**src/rtl/scan_mux_reg.sv**
```systemverilog
//==============================================================================
// Module      : scan_mux_reg
// Description : Registered N-channel, W-bit multiplexer with output enable.
//               Manual mode selects a channel with sel. Scan mode walks an
//               internal pointer round-robin over all channels and dwells
//               DWELL cycles on each one. All outputs are registered.
// Revision    : 1.0 - initial release
//==============================================================================
`timescale 1ns/1ps
`default_nettype none

module scan_mux_reg #(
  parameter int WIDTH    = 4,
  parameter int CHANNELS = 4,
  parameter int DWELL    = 1,
  localparam int SEL_W   = (CHANNELS > 2) ? $clog2(CHANNELS) : 1
) (
  input  logic                      clock,
  input  logic                      reset,
  input  logic                      enable,
  input  logic                      mode,
  input  logic [SEL_W-1:0]          sel,
  input  logic                      hold,
  input  logic [CHANNELS*WIDTH-1:0] mux_in,
  output logic [WIDTH-1:0]          mux_out,
  output logic [SEL_W-1:0]          chan_out,
  output logic                      valid,
  output logic                      wrap
);

  // Dwell counter only needs to reach DWELL-1; keep at least one bit.
  localparam int c_dcnt_w = (DWELL > 2) ? $clog2(DWELL) : 1;

  localparam logic [SEL_W-1:0]    c_last_chan  = SEL_W'(CHANNELS - 1);
  localparam logic [SEL_W-1:0]    c_ptr_one    = SEL_W'(1);
  localparam logic [c_dcnt_w-1:0] c_last_dwell = c_dcnt_w'(DWELL - 1);
  localparam logic [c_dcnt_w-1:0] c_dcnt_one   = c_dcnt_w'(1);

  // Channel view of the flat input bus
  logic [WIDTH-1:0]    w_ch [CHANNELS];

  // Registered state
  logic                r_mode_q;
  logic [SEL_W-1:0]    r_ptr;
  logic [c_dcnt_w-1:0] r_dcnt;
  logic [WIDTH-1:0]    r_mux_out;
  logic [SEL_W-1:0]    r_chan_out;
  logic                r_valid;
  logic                r_wrap;

  // Combinational helpers
  logic [WIDTH-1:0]    w_man_data;
  logic                w_man_ok;
  logic [WIDTH-1:0]    w_scan_data;
  logic                w_entry;
  logic                w_advance;
  logic [SEL_W-1:0]    w_ptr_eff;
  logic [c_dcnt_w-1:0] w_dcnt_eff;
  logic                w_dwell_done;
  logic                w_at_last;
  logic [SEL_W-1:0]    w_ptr_next;
  logic [c_dcnt_w-1:0] w_dcnt_inc;

  genvar k;
  generate
    for (k = 0; k < CHANNELS; k++) begin : g_unpack
      assign w_ch[k] = mux_in[k*WIDTH +: WIDTH];
    end
  endgenerate

  // Manual select: decoded compare so out-of-range codes yield "no channel"
  always_comb begin
    w_man_data = '0;
    w_man_ok   = 1'b0;
    for (int i = 0; i < CHANNELS; i++) begin
      if (sel == SEL_W'(i)) begin
        w_man_data = w_ch[i];
        w_man_ok   = 1'b1;
      end
    end
  end

  // A rising mode edge restarts the scan from channel 0 with a fresh dwell
  assign w_entry    = mode & ~r_mode_q;
  assign w_ptr_eff  = w_entry ? '0 : r_ptr;
  assign w_dcnt_eff = w_entry ? '0 : r_dcnt;

  // Entry outranks hold, so an entry edge always counts as a dwell step
  assign w_advance    = w_entry | ~hold;
  assign w_dwell_done = (w_dcnt_eff == c_last_dwell);
  assign w_at_last    = (w_ptr_eff == c_last_chan);
  assign w_ptr_next   = w_at_last ? '0 : (w_ptr_eff + c_ptr_one);
  assign w_dcnt_inc   = w_dcnt_eff + c_dcnt_one;

  // Scan data mux, pointer is always below CHANNELS
  always_comb begin
    w_scan_data = '0;
    for (int i = 0; i < CHANNELS; i++) begin
      if (w_ptr_eff == SEL_W'(i)) begin
        w_scan_data = w_ch[i];
      end
    end
  end

  // Previous-mode register used to detect scan entry, updates every edge
  always_ff @(posedge clock or posedge reset) begin
    if (reset) begin
      r_mode_q <= 1'b0;
    end else begin
      r_mode_q <= mode;
    end
  end

  // Scan pointer and dwell counter; frozen when disabled, in manual or on hold
  always_ff @(posedge clock or posedge reset) begin
    if (reset) begin
      r_ptr  <= '0;
      r_dcnt <= '0;
    end else if (enable && mode && w_advance) begin
      if (w_dwell_done) begin
        r_dcnt <= '0;
        r_ptr  <= w_ptr_next;
      end else begin
        r_dcnt <= w_dcnt_inc;
        r_ptr  <= w_ptr_eff;
      end
    end
  end

  // Output register: disable forces zero, manual or scan otherwise
  always_ff @(posedge clock or posedge reset) begin
    if (reset) begin
      r_mux_out  <= '0;
      r_chan_out <= '0;
      r_valid    <= 1'b0;
      r_wrap     <= 1'b0;
    end else if (!enable) begin
      r_mux_out <= '0;
      r_valid   <= 1'b0;
      r_wrap    <= 1'b0;
    end else if (!mode) begin
      r_wrap <= 1'b0;
      if (w_man_ok) begin
        r_mux_out  <= w_man_data;
        r_chan_out <= sel;
        r_valid    <= 1'b1;
      end else begin
        r_mux_out <= '0;
        r_valid   <= 1'b0;
      end
    end else begin
      r_mux_out  <= w_scan_data;
      r_chan_out <= w_ptr_eff;
      r_valid    <= 1'b1;
      r_wrap     <= w_advance & w_dwell_done & w_at_last;
    end
  end

  assign mux_out  = r_mux_out;
  assign chan_out = r_chan_out;
  assign valid    = r_valid;
  assign wrap     = r_wrap;

endmodule

`default_nettype wire
```
**config.mk**
```make
export PLATFORM = asap7
export DESIGN_NAME = scan_mux_reg
export DESIGN_NICKNAME = d
export VERILOG_FILES = /design/src/rtl/scan_mux_reg.sv
export SDC_FILE = /design/constraint.sdc
export NUM_CORES = 1
export LEC_CHECK = 0
export ABC_AREA = 1
export BUFFER_PORTS_ARGS = -buffer_cell BUFx2_ASAP7_75t_R
export CORE_MARGIN = 0.75
export CORE_UTILIZATION = 45
export CORNER = WC
export CTS_BUF_LIST = BUFx8_ASAP7_75t_R
export DETAILED_ROUTE_END_ITERATION = 6
export HOLD_SLACK_MARGIN = 8.0
export PLACE_DENSITY = 0.72
export REMOVE_ABC_BUFFERS = 1
export SYNTH_ARGS = -nofsm -noshare
export SYNTH_HDL_FRONTEND = slang
export SYNTH_SLANG_ARGS = --single-unit
export TNS_END_PERCENT = 1
```
**constraint.sdc**
```tcl
# times in ps, capacitances in fF
create_clock -name clock -period 945 [get_ports clock]
set_clock_uncertainty 10 [all_clocks]
set_input_delay 47.25 -clock clock [delete_from_list [all_inputs] [get_ports clock]]
set_output_delay 47.25 -clock clock [all_outputs]
set_load 2 [all_outputs]
```
==> results of run 1 <==
placed cells by master, fill, tap and decap left out:
cell and instances:
AND3x1 1, DFFASRHQNx1 11, TIEHIx1 11, NOR2x2 1, OAI21x1 8, OA21x2 4
NOR3x1 1, NAND2x2 2, NAND2x1 18, AO21x1 8, BUFx2 31, AOI21x1 6
OAI22x1 3, INVx1 25, NOR2x1 5, BUFx8 3, AND2x2 3, OA211x2 1
NAND3x1 8, AOI22x1 1
registers in the layout (all words and copies together), names as in the netlist:
signal and cells:
r_mode_q 1, r_ptr 2, valid 1, mux_out 4, wrap 1, chan_out 2
critical path: stages (launching register included):
cell and delay (ps):
DFFASRHQNx1 125, AOI21x1 85, NAND2x2 41, OAI22x1 28, NOR2x1 25, AOI21x1 18
power breakdown:
group | switching [mW] | internal (mW) | total, mW
Sequential | 0.00124 | 0.0104 | 0.0117
Combinational | 0.00949 | 0.00631 | 0.0159
Clock | 0.00383 | 0.00856 | 0.0124
Total | 0.0146 | 0.0253 | 0.0400
kinds of logic (layout without fill, tap and decap cells):
logic type / Yosys count / in the layout / synth area share [%]
and+or+nand+nor: 39 / 39 / 31.53
buffers and inverters: 29 / 59 / 11.59
DFF: 11 / 11 / 30.99
other: 1 / 11 / 0.3250
AOI/OAI and AO/OA: 31 / 31 / 25.57
how the worst max path moves through the flow:
stage	endpoint	slack, ps	cells after the start
floorplan	mux_out[0]$_DFF_PP0_	598	4
global placement	mux_out[0]$_DFF_PP0_	588	4
detailed placement	mux_out[1]$_DFF_PP0_	578	5
CTS	mux_out[1]$_DFF_PP0_	579	5
global route	mux_out[1]$_DFF_PP0_	564	5
finish	mux_out[1]$_DFF_PP0_	579	5
stage by stage:
step	cells	area, um^2	hold WS, ps
2_1_floorplan	116	13.38	18.39
3_3_place_gp	186	16.74	66.64
3_5_place_dp	186	16.74	67.12
4_1_cts	191	17.38	14.21
5_1_grt	191	17.38	15.90
6_report	191	17.38	12.35
timing repair:
item                      CTS  global route
hold endpoints to repair    1             0
hold buffers                1             0
setup buffers               0             0
final cells by class:
class	instances	area [um^2]	share of cell area, %
Clock inverter	1	0.04374	0.2517
Tie cell	11	0.4811	2.768
Sequential cell	11	4.170	23.99
Inverter	24	1.050	6.040
Tap cell	40	1.166	6.711
Timing Repair Buffer	31	2.260	13.00
Multi-Input combinational cell	70	7.684	44.21
Clock buffer	3	0.5249	3.020
metal layers:
layer | up-vias | part of all wire [%] | track usage, % | wire, um
M7 | - | 0 | 0 | 0
M4 | 12 | 7.3 | 1.370 | 18
M2 | 514 | 37 | 14.05 | 91
M5 | 0 | 4.0 | 2.926 | 10
M3 | 52 | 51 | 14.79 | 127
M6 | 0 | 0 | 0 | 0
M1 | 417 | - | - | -
==> metrics.yaml, run 1 <==
status: "finished clean"
finalPower_mw: 0.03999
report.final.slew_viol_count: 0
globalplace.congestion: 0.5192
grt_overflow: 0
first_pass_grt_wire_length_um: 433
timing.critical_path.arrival_ps: 383
drtIter0Drc: 2
finish.utilization_pct: 59.01
seq_cells_post_synth: 11
setup.worst_path.class: "flop to flop"
tritoncts_num_sinks: 11
power_per_cell_area_nw_per_um2: 2301
post-route-worst-setup-slack_ps: 579.0
post-place-ws_ps: 578.0
final.setup.tns_ps: 0
io_pins: 31
cellLeakagePower_nw: 147.0
netlist.area_leader.share_pct: 30.99
clock.fmax_ghz: 2.732
critPathLaunch: "r_ptr[0]$_DFFE_PP0P_"
top_cell_types_by_occurrence_after_synthesis: "INVx1 (24), NAND2x1 (18), DFFASRHQNx1 (11)"
drt-pass1-iter-count: 2
area_growth_syn_to_layout_pct: 29.15
drtAntennaViolNets: 0
detailedPlacementHpwl_um: 217.5
hp-class: "input port to asynchronous set/reset pin"
yosys_warnings: 1
critPathMaxFanout: 6
final_min_period_over_clock_period_pct: 38.73
clock_tree.buffer_depth: 2
antenna_cells: 0
ys_seq_area_share_pct: 30.99
floorplan.die_area_um2: 48.55
synth.largest_area_cell: "DFFASRHQNx1"
drc: 0
slew_headroom_pct: 54.73
power.ir.vdd_worst_uv: 1417
cts_tree: "built"
report.final.hold_viol_count: 0
vias_after_detailed_routing: 995
yosys_most_used_dff: "DFFASRHQNx1"
cp.required_ps: 962
r2r_end: "mux_out[1]$_DFF_PP0_"
cts_root_buf: "BUFx8"
core_area_um2: 29.45
layout-drive-gt1-share_pct: 29.80
post_synth_num_cell_types: 20
row_count: 20
route.detailed.wl_per_inst_um: 1.298
worst-r2r-cell-count: 5
fillerInstances: 162
synthesis.area_per_instance_um2: 0.1212
synth.area.top_cells: "DFFASRHQNx1 (31%), NAND2x1 (12%), NAND3x1 (9.5%)"
post_cts.resized_instances: 0
drt-vias-per-instance: 5.209
post-synth-top-count-cell: "INVx1"
clock_latency_on_the_worst_skew_pair_ps: 60
placement.io_buffers: 30
final.min_clock_period_ps: 366.0
gr-usage-all-layers_pct: 6.837
timing.max_cap.violations: 0
setup_viol: 0
h-tree-depth: 1
setup_repair_after_global_routing_missed_its_margin: "false"
clkTransAtPathRegs_ps: 18
grt_start_max_net_pins: 17
vias_in_the_first_global_route: 1008
tightest_slew_ps: 144.9
critPathLaunchType: "flop"
start_util_pct: 45.69
end_kind: "flop"
r2r_slack_ps: 579
rr_startpoint: "r_ptr[0]$_DFFE_PP0P_"
routed_wirelength_um: 248
syn-instance-count: 111
clock_buffer_count_from_cts: 3
ys_async_sr_fraction_pct: 100.0
die_height_um: 6.968
floorplan.die.width_um: 6.968
synthesized_area_um2: 13.46
finish.net_count: 175
(Power assumes the default switching activity.)
==> run 2, diff against run 1 <==
--- a/config.mk
+++ b/config.mk
@@ -5,7 +5,7 @@
 export SDC_FILE = /design/constraint.sdc
 export NUM_CORES = 1
 export LEC_CHECK = 0
-export ABC_AREA = 1
+export ABC_AREA = 0
 export BUFFER_PORTS_ARGS = -buffer_cell BUFx2_ASAP7_75t_R
 export CORE_MARGIN = 0.75
 export CORE_UTILIZATION = 45
@@ -13,7 +13,7 @@
 export CTS_BUF_LIST = BUFx8_ASAP7_75t_R
 export DETAILED_ROUTE_END_ITERATION = 6
 export HOLD_SLACK_MARGIN = 8.0
-export PLACE_DENSITY = 0.72
+export PLACE_DENSITY = 0.73
 export REMOVE_ABC_BUFFERS = 1
 export SYNTH_ARGS = -nofsm -noshare
 export SYNTH_HDL_FRONTEND = slang
==> constraint.sdc (replaced) <==
# times in ps, capacitances in fF
create_clock -name clock -period 354 [get_ports clock]
set_clock_uncertainty 10 [all_clocks]
set_input_delay 17.7 -clock clock [delete_from_list [all_inputs] [get_ports clock]]
set_output_delay 17.7 -clock clock [all_outputs]
set_load 2 [all_outputs]
==> run 2 against run 1 <==
Compared with the run above:
- die area fell by 8.9%
- combinational power rose by 150%
- wire length fell by 4.0%
- global-route usage rose by 0.71 points
- critical path type unchanged
==> metrics.yaml, run 2 <==
status: "finished clean"
tightest_slew_ps: 139.2  # -5.611 ps
route.detailed.wl_per_inst_um: 1.322  # +1.8%
synth.largest_area_cell: "DFFASRHQNx1"
globalplace.congestion: 0.4981  # -4.1%
layout_common_cells: "BUFx2 (39), AO21x1 (16), INVx1 (13)"
layout-drive-gt1-share_pct: 47.22  # +17 points
power_per_cell_area_nw_per_um2: 6441  # +180%
grt_overflow: 0  # unchanged
drt-vias-per-instance: 5.656  # +8.6%
finish.utilization_pct: 64.97  # +6.0 points
yosys_most_used_dff: "DFFASRHQNx1"
critPathLaunch: "r_ptr[1]$_DFFE_PP0P_"
top_cell_types_by_occurrence_after_synthesis: "AO21x1 (16), INVx1 (13), DFFASRHQNx1 (11)"
post-cts-setup-buffers: 0  # unchanged
antenna_cells: 0  # unchanged
synthesized_area_um2: 11.94  # -11%
timing.critical_path.arrival_ps: 359  # -24 ps
hp-class: "input port to asynchronous set/reset pin"
clkTransAtPathRegs_ps: 18  # about the same
timing.max_cap.violations: 0  # unchanged
final_min_period_over_clock_period_pct: 96.11  # +57 points
setup_repair_after_global_routing_missed_its_margin: "false"
drc: 0  # unchanged
detailedPlacementHpwl_um: 202.4  # -6.9%
floorplan.die.width_um: 6.651  # -4.5%
r2r_slack_ps: 14  # -565 ps
critPathLaunchType: "flop"
ys_seq_area_share_pct: 34.92  # +3.9 points
cellLeakagePower_nw: 151.7  # +3.2%
drtAntennaViolNets: 0  # unchanged
post-route-worst-setup-slack_ps: 13.77  # -565.2 ps
setup.worst_path.class: "flop to flop"
h-tree-depth: 1  # unchanged
post-synth-top-count-cell: "AO21x1"
cts-hold-fix-buffers: 6  # +5
worst-r2r-cell-count: 4  # -1
floorplan.die_area_um2: 44.24  # -8.9%
cts_tree: "built"
post_synth_num_cell_types: 24  # +20%
synthesis.area_per_instance_um2: 0.1231  # +1.5%
critPathMaxFanout: 8  # +2
yosys_warnings: 1  # unchanged
grt_start_max_net_pins: 12  # -5
cts_root_buf: "BUFx8"
synth.area.top_cells: "DFFASRHQNx1 (35%), AO21x1 (12%), AND2x2 (6.6%)"
placement.io_buffers: 30  # unchanged
cp.required_ps: 373  # -589 ps
tritoncts_num_sinks: 11  # unchanged
finish.net_count: 168  # -4.0%
setup_viol: 0  # unchanged
seq_cells_post_synth: 11  # unchanged
report.final.slew_viol_count: 0  # unchanged
cp-endpoint: "mux_out[0]$_DFF_PP0_"
syn-instance-count: 97  # -13%
area_growth_syn_to_layout_pct: 35.65
power.ir.vdd_worst_uv: 3384  # +140%
vias_after_detailed_routing: 1018  # +2.3%
clock_tree.buffer_depth: 2  # unchanged
row_count: 18  # -10%
post_cts.resized_instances: 0  # unchanged
netlist.area_leader.share_pct: 34.92  # +3.9 points
end_kind: "flop"
slew_headroom_pct: 56.49  # +1.8 points
post-place-ws_ps: 16.69  # -561.3 ps
ys_async_sr_fraction_pct: 100.0  # unchanged
core_area_um2: 24.93  # -15%
r2r_end: "mux_out[0]$_DFF_PP0_"
clock_buffer_count_from_cts: 3  # unchanged
clock.fmax_ghz: 2.939  # +7.6%
final.min_clock_period_ps: 340.2  # -25.77 ps
report.final.hold_viol_count: 0  # unchanged
start_util_pct: 47.89  # +2.2 points
drt-pass1-iter-count: 2  # unchanged
leading_cell_type_in_the_layout_fill_and_taps_excluded: "BUFx2"
die_height_um: 6.651  # -4.5%
largest_reg_flops: 4  # unchanged
finalPower_mw: 0.1043  # +160%
routed_wirelength_um: 238  # -4.0%
rr_startpoint: "r_ptr[1]$_DFFE_PP0P_"
first_pass_grt_wire_length_um: 418  # -3.5%
drtIter0Drc: 17  # +15
clock_latency_on_the_worst_skew_pair_ps: 60  # about the same
gr-usage-all-layers_pct: 7.549  # +0.71 points
final.setup.tns_ps: 0  # unchanged
vias_in_the_first_global_route: 1030  # +2.2%
io_pins: 31  # unchanged
[run 2: cell types whose count changed after synthesis, sizes merged, moves of 6 or more]
cell	change
AND2	+6
AO21	+8
INV	-8
NAND2	-16
NAND3	-8
OAI21	-7
OR4	+6
[run 2: metrics by stage]
stage                     cell area (um^2)  hold WS (ps)  cells
after global placement               15.18         31.73    170
after floorplan                      11.72        -11.16    101
final                                16.20         7.020    180
after CTS                            16.20         9.093    180
after global routing                 16.20         16.05    180
after detailed placement             15.18         31.32    170
[run 2: how the worst min path moves through the flow]
stage | start | to | slack, ps | cells past startpoint
after floorplan | mode | r_mode_q$_DFF_PP0_ | -11 | 0
after global placement | enable | valid$_DFF_PP0_ | 32 | 1
after detailed placement | enable | valid$_DFF_PP0_ | 31 | 1
after CTS | reset | wrap$_DFF_PP0_ | 9 | 3
after global routing | reset | wrap$_DFF_PP0_ | 16 | 3
final | reset | chan_out[1]$_DFFE_PP0P_ | 7 | 3
[run 2: cell type report]
type                    instances  area, um^2
flip-flops and latches         11       4.170
fillers                       159       8.733
well taps                      36       1.050
inverters                      16      0.7582
clock buffers                   3      0.5249
multi-input cells              63       6.313
repair buffers                 39       2.843
tie cells                      11      0.4811
clock inverters                 1     0.05832
[run 2: cells by family after synthesis]
logic type,Yosys count,synth area share (%)
flops,11,34.92
compound gates,34,30.89
other cells,1,0.3663
buf+inv,22,11.84
simple gates,29,21.98
[run 2: power by group]
part | total [mW] | switching [mW] | internal, mW
logic | 0.0394 | 0.0184 | 0.0209
clock network | 0.0333 | 0.0103 | 0.0230
registers | 0.0316 | 0.00396 | 0.0276
[run 2: layer usage]
layer | global-route usage, % | routed length, um
M6 | 0 | 0
M3 | 15.99 | 120
M5 | 4.158 | 13
M2 | 15.12 | 77
M7 | 0 | 0
M4 | 1.663 | 26
[run 2: worst max-delay path, stage by stage (launching register included)]
cell	delay, ps
DFFASRHQNx1	129
NOR2x1	52
AND3x1	47
AO211x2	35
AND3x1	35
==> run 3, diff against run 2 <==
--- a/config.mk
+++ b/config.mk
@@ -5,7 +5,7 @@
 export SDC_FILE = /design/constraint.sdc
 export NUM_CORES = 1
 export LEC_CHECK = 0
-export ABC_AREA = 0
+export ABC_AREA = 1
 export BUFFER_PORTS_ARGS = -buffer_cell BUFx2_ASAP7_75t_R
 export CORE_MARGIN = 0.75
 export CORE_UTILIZATION = 45
@@ -13,8 +13,9 @@
 export CTS_BUF_LIST = BUFx8_ASAP7_75t_R
 export DETAILED_ROUTE_END_ITERATION = 6
 export HOLD_SLACK_MARGIN = 8.0
-export PLACE_DENSITY = 0.73
+export PLACE_DENSITY = 0.72
 export REMOVE_ABC_BUFFERS = 1
+export SLEW_MARGIN = 15
 export SYNTH_ARGS = -nofsm -noshare
 export SYNTH_HDL_FRONTEND = slang
 export SYNTH_SLANG_ARGS = --single-unit
==> run 3 against run 2 <==
Compared with the run above:
- cell area is 12% higher
- clock power is 2% lower
- sequential share of layout area is 2.7 points lower
- critical endpoint is now mux_out[3]$_DFF_PP0_
==> metrics.yaml, run 3 (synthesis gave the netlist of run 1 again) <==
finish.net_count: 185  # +10%
timing.max_cap.violations: 0  # unchanged
drtAntennaViolNets: 0  # unchanged
grt_overflow: 0  # unchanged
power.ir.vdd_worst_uv: 3223  # -4.8%
final.setup.tns_ps: 0  # unchanged
setup_viol: 0  # unchanged
cts_tree: "built"
finish.utilization_pct: 61.49  # -3.5 points
cp.required_ps: 372  # about the same
status: "finished clean"
worst-r2r-cell-count: 5  # +1
detailedPlacementHpwl_um: 209.3  # +3.4%
tightest_slew_ps: 140.0  # +0.7655 ps
layout_common_cells: "BUFx2 (41), INVx1 (25), NAND2x1 (18)"
routed_wirelength_um: 244  # +2.5%
first_pass_grt_wire_length_um: 433  # +3.6%
drt-vias-per-instance: 5.229  # -7.5%
r2r_end: "mux_out[3]$_DFF_PP0_"
row_count: 20  # +2
dpl.cell_count: 190  # +12%
critPathLaunchType: "flop"
clock_tree.buffer_depth: 2  # unchanged
largest_reg_flops: 4  # unchanged
worstPathCellList: "AOI21x1, NAND2x2, OAI22x1, NOR2x1, AOI21x1"
cellLeakagePower_nw: 156.8  # +3.3%
post-route-worst-setup-slack_ps: 14.67  # +0.9029 ps
hp-class: "input port to asynchronous set/reset pin"
vias_in_the_first_global_route: 1018  # -1.2%
cell_internal_pwr_mw: 0.06979  # -2.4%
drtIter0Drc: 27  # +10
cts_root_buf: "BUFx8"
stdcell_area_um2: 18.11  # +12%
area_growth_syn_to_layout_pct: 34.56
timing.critical_path.arrival_ps: 358  # -2 ps
drt-pass1-iter-count: 2  # unchanged
critPathMaxFanout: 6  # -2
gr-usage-all-layers_pct: 6.913  # -0.64 points
final_min_period_over_clock_period_pct: 95.86  # -0.26 points
critical_path_slowest_stage_cell: "DFFASRHQNx1"
setup_repair_after_global_routing_missed_its_margin: "false"
total_switching_power_mw: 0.03935  # +20%
die_height_um: 6.968  # +4.8%
final_cells: 201  # +12%
reg_power_share_pct: 27.6  # -2.7 points
relative_contribution_of_the_clock_network_to_total_power_pct: 30.0  # -1.9 points
io_pins: 31  # unchanged
vias_after_detailed_routing: 1051  # +3.2%
tritoncts_num_sinks: 11  # unchanged
clkTransAtPathRegs_ps: 17  # about the same
drc: 0  # unchanged
core_area_um2: 29.45  # +18%
cp_slowest_stage_delay_ps: 114  # -16 ps
setup.worst_path.class: "flop to flop"
clock.fmax_ghz: 2.947  # +0.27%
layout-drive-gt1-share_pct: 34.16  # -13 points
grt_start_max_net_pins: 13  # +1
post_cts.resized_instances: 0  # unchanged
placement.cell_area_um2: 17.03  # +12%
comb_power_share_pct: 42.3  # +4.5 points
switching_share_pct: 36.01  # +4.6 points
globalplace.congestion: 0.4764  # -4.4%
fillerInstances: 179  # +13%
rr_startpoint: "r_mode_q$_DFF_PP0_"
clock_buffer_count_from_cts: 3  # unchanged
whs_ps: 7.786  # +0.7654 ps
final.min_clock_period_ps: 339.3  # -0.9029 ps
antenna_cells: 0  # unchanged
finalPower_mw: 0.1093  # +4.7%
post-place-ws_ps: 9.271  # -7.419 ps
power_per_cell_area_nw_per_um2: 6036  # -6.3%
report.final.slew_viol_count: 0  # unchanged
slew_headroom_pct: 56.25  # -0.24 points
route.detailed.wl_per_inst_um: 1.214  # -8.2%
placement.io_buffers: 30  # unchanged
h-tree-depth: 1  # unchanged
clock_latency_on_the_worst_skew_pair_ps: 60  # about the same
report.final.hold_viol_count: 0  # unchanged
leading_cell_type_in_the_layout_fill_and_taps_excluded: "BUFx2"
end_kind: "flop"
floorplan.die_area_um2: 48.55  # +9.8%
start_util_pct: 45.69  # -2.2 points
r2r_slack_ps: 15  # about the same
cp_common_cell: "AOI21x1"
floorplan.die.width_um: 6.968  # +4.8%
## run 3: cell count changes in the layout (fill, tap and decap cells not counted), moves of 4 or more
| cell | before | now |
|---|---|---|
| AO21x1 | 16 | 8 |
| NAND3x1 | 0 | 8 |
| OR4x1 | 6 | 0 |
| AND3x1 | 5 | 1 |
| OAI21x1 | 1 | 8 |
| NAND2x1 | 4 | 18 |
| OA211x2 | 5 | 1 |
| INVx1 | 13 | 25 |
| AND2x2 | 9 | 3 |
## run 3: critical path, delay by kind of cell, from the launching register on
family / cells / cell delay (ps)
AOI/OAI and AO/OA: 3 / 120
DFF: 1 / 114
and+or+nand+nor: 2 / 62
## run 3: power groups by stage
stage	registers (mW)	logic [mW]	clock network (mW)
finish	0.0302	0.0463	0.0328
global route	0.0306	0.0490	0.0343
CTS	0.0302	0.0465	0.0330
detailed placement	0.0306	0.0454	0
global placement	0.0307	0.0449	0
floorplan	0.0313	0.0311	0
## run 3: layer usage
layer  wire, um  GRT usage (%)  share of wire, %  vias up
M1            -              -                 -      437
M2           93          14.69                38      545
M3          124          14.33                51       53
M4           16          1.284               6.6       16
M5           10          3.369               4.1        0
M6            0              0                 0        0
M7            0              0                 0        -
## run 3: final cells by class
cell class / count / area [um^2] / share of cell area, %
multi-input combinational: 70 / 7.684 / 42.43
inverter: 24 / 1.050 / 5.797
tap: 40 / 1.166 / 6.441
sequential: 11 / 4.170 / 23.03
clock inverter: 1 / 0.04374 / 0.2415
clock buffer: 3 / 0.5249 / 2.899
timing repair buffer: 41 / 2.989 / 16.51
tie: 11 / 0.4811 / 2.657
## run 3: how the worst max path moves through the flow
stage / from / end / slack [ps] / depth (start not counted)
CTS: r_mode_q$_DFF_PP0_ / r_ptr[1]$_DFFE_PP0P_ / 9 / 5
global placement: r_mode_q$_DFF_PP0_ / mux_out[1]$_DFF_PP0_ / 19 / 5
finish: r_mode_q$_DFF_PP0_ / mux_out[3]$_DFF_PP0_ / 15 / 5
global route: r_ptr[1]$_DFFE_PP0P_ / r_ptr[1]$_DFFE_PP0P_ / 2 / 6
detailed placement: r_mode_q$_DFF_PP0_ / r_ptr[1]$_DFFE_PP0P_ / 9 / 5
floorplan: r_ptr[0]$_DFFE_PP0P_ / mux_out[0]$_DFF_PP0_ / 7 / 4
## run 3: repair_timing
| item | in CTS | in global routing |
|---|---|---|
| endpoints found under the setup margin | 0 | 1 |
| setup buffers | 0 | 0 |
| hold buffers | 7 | 0 |
| hold endpoints to repair | 16 | 0 |
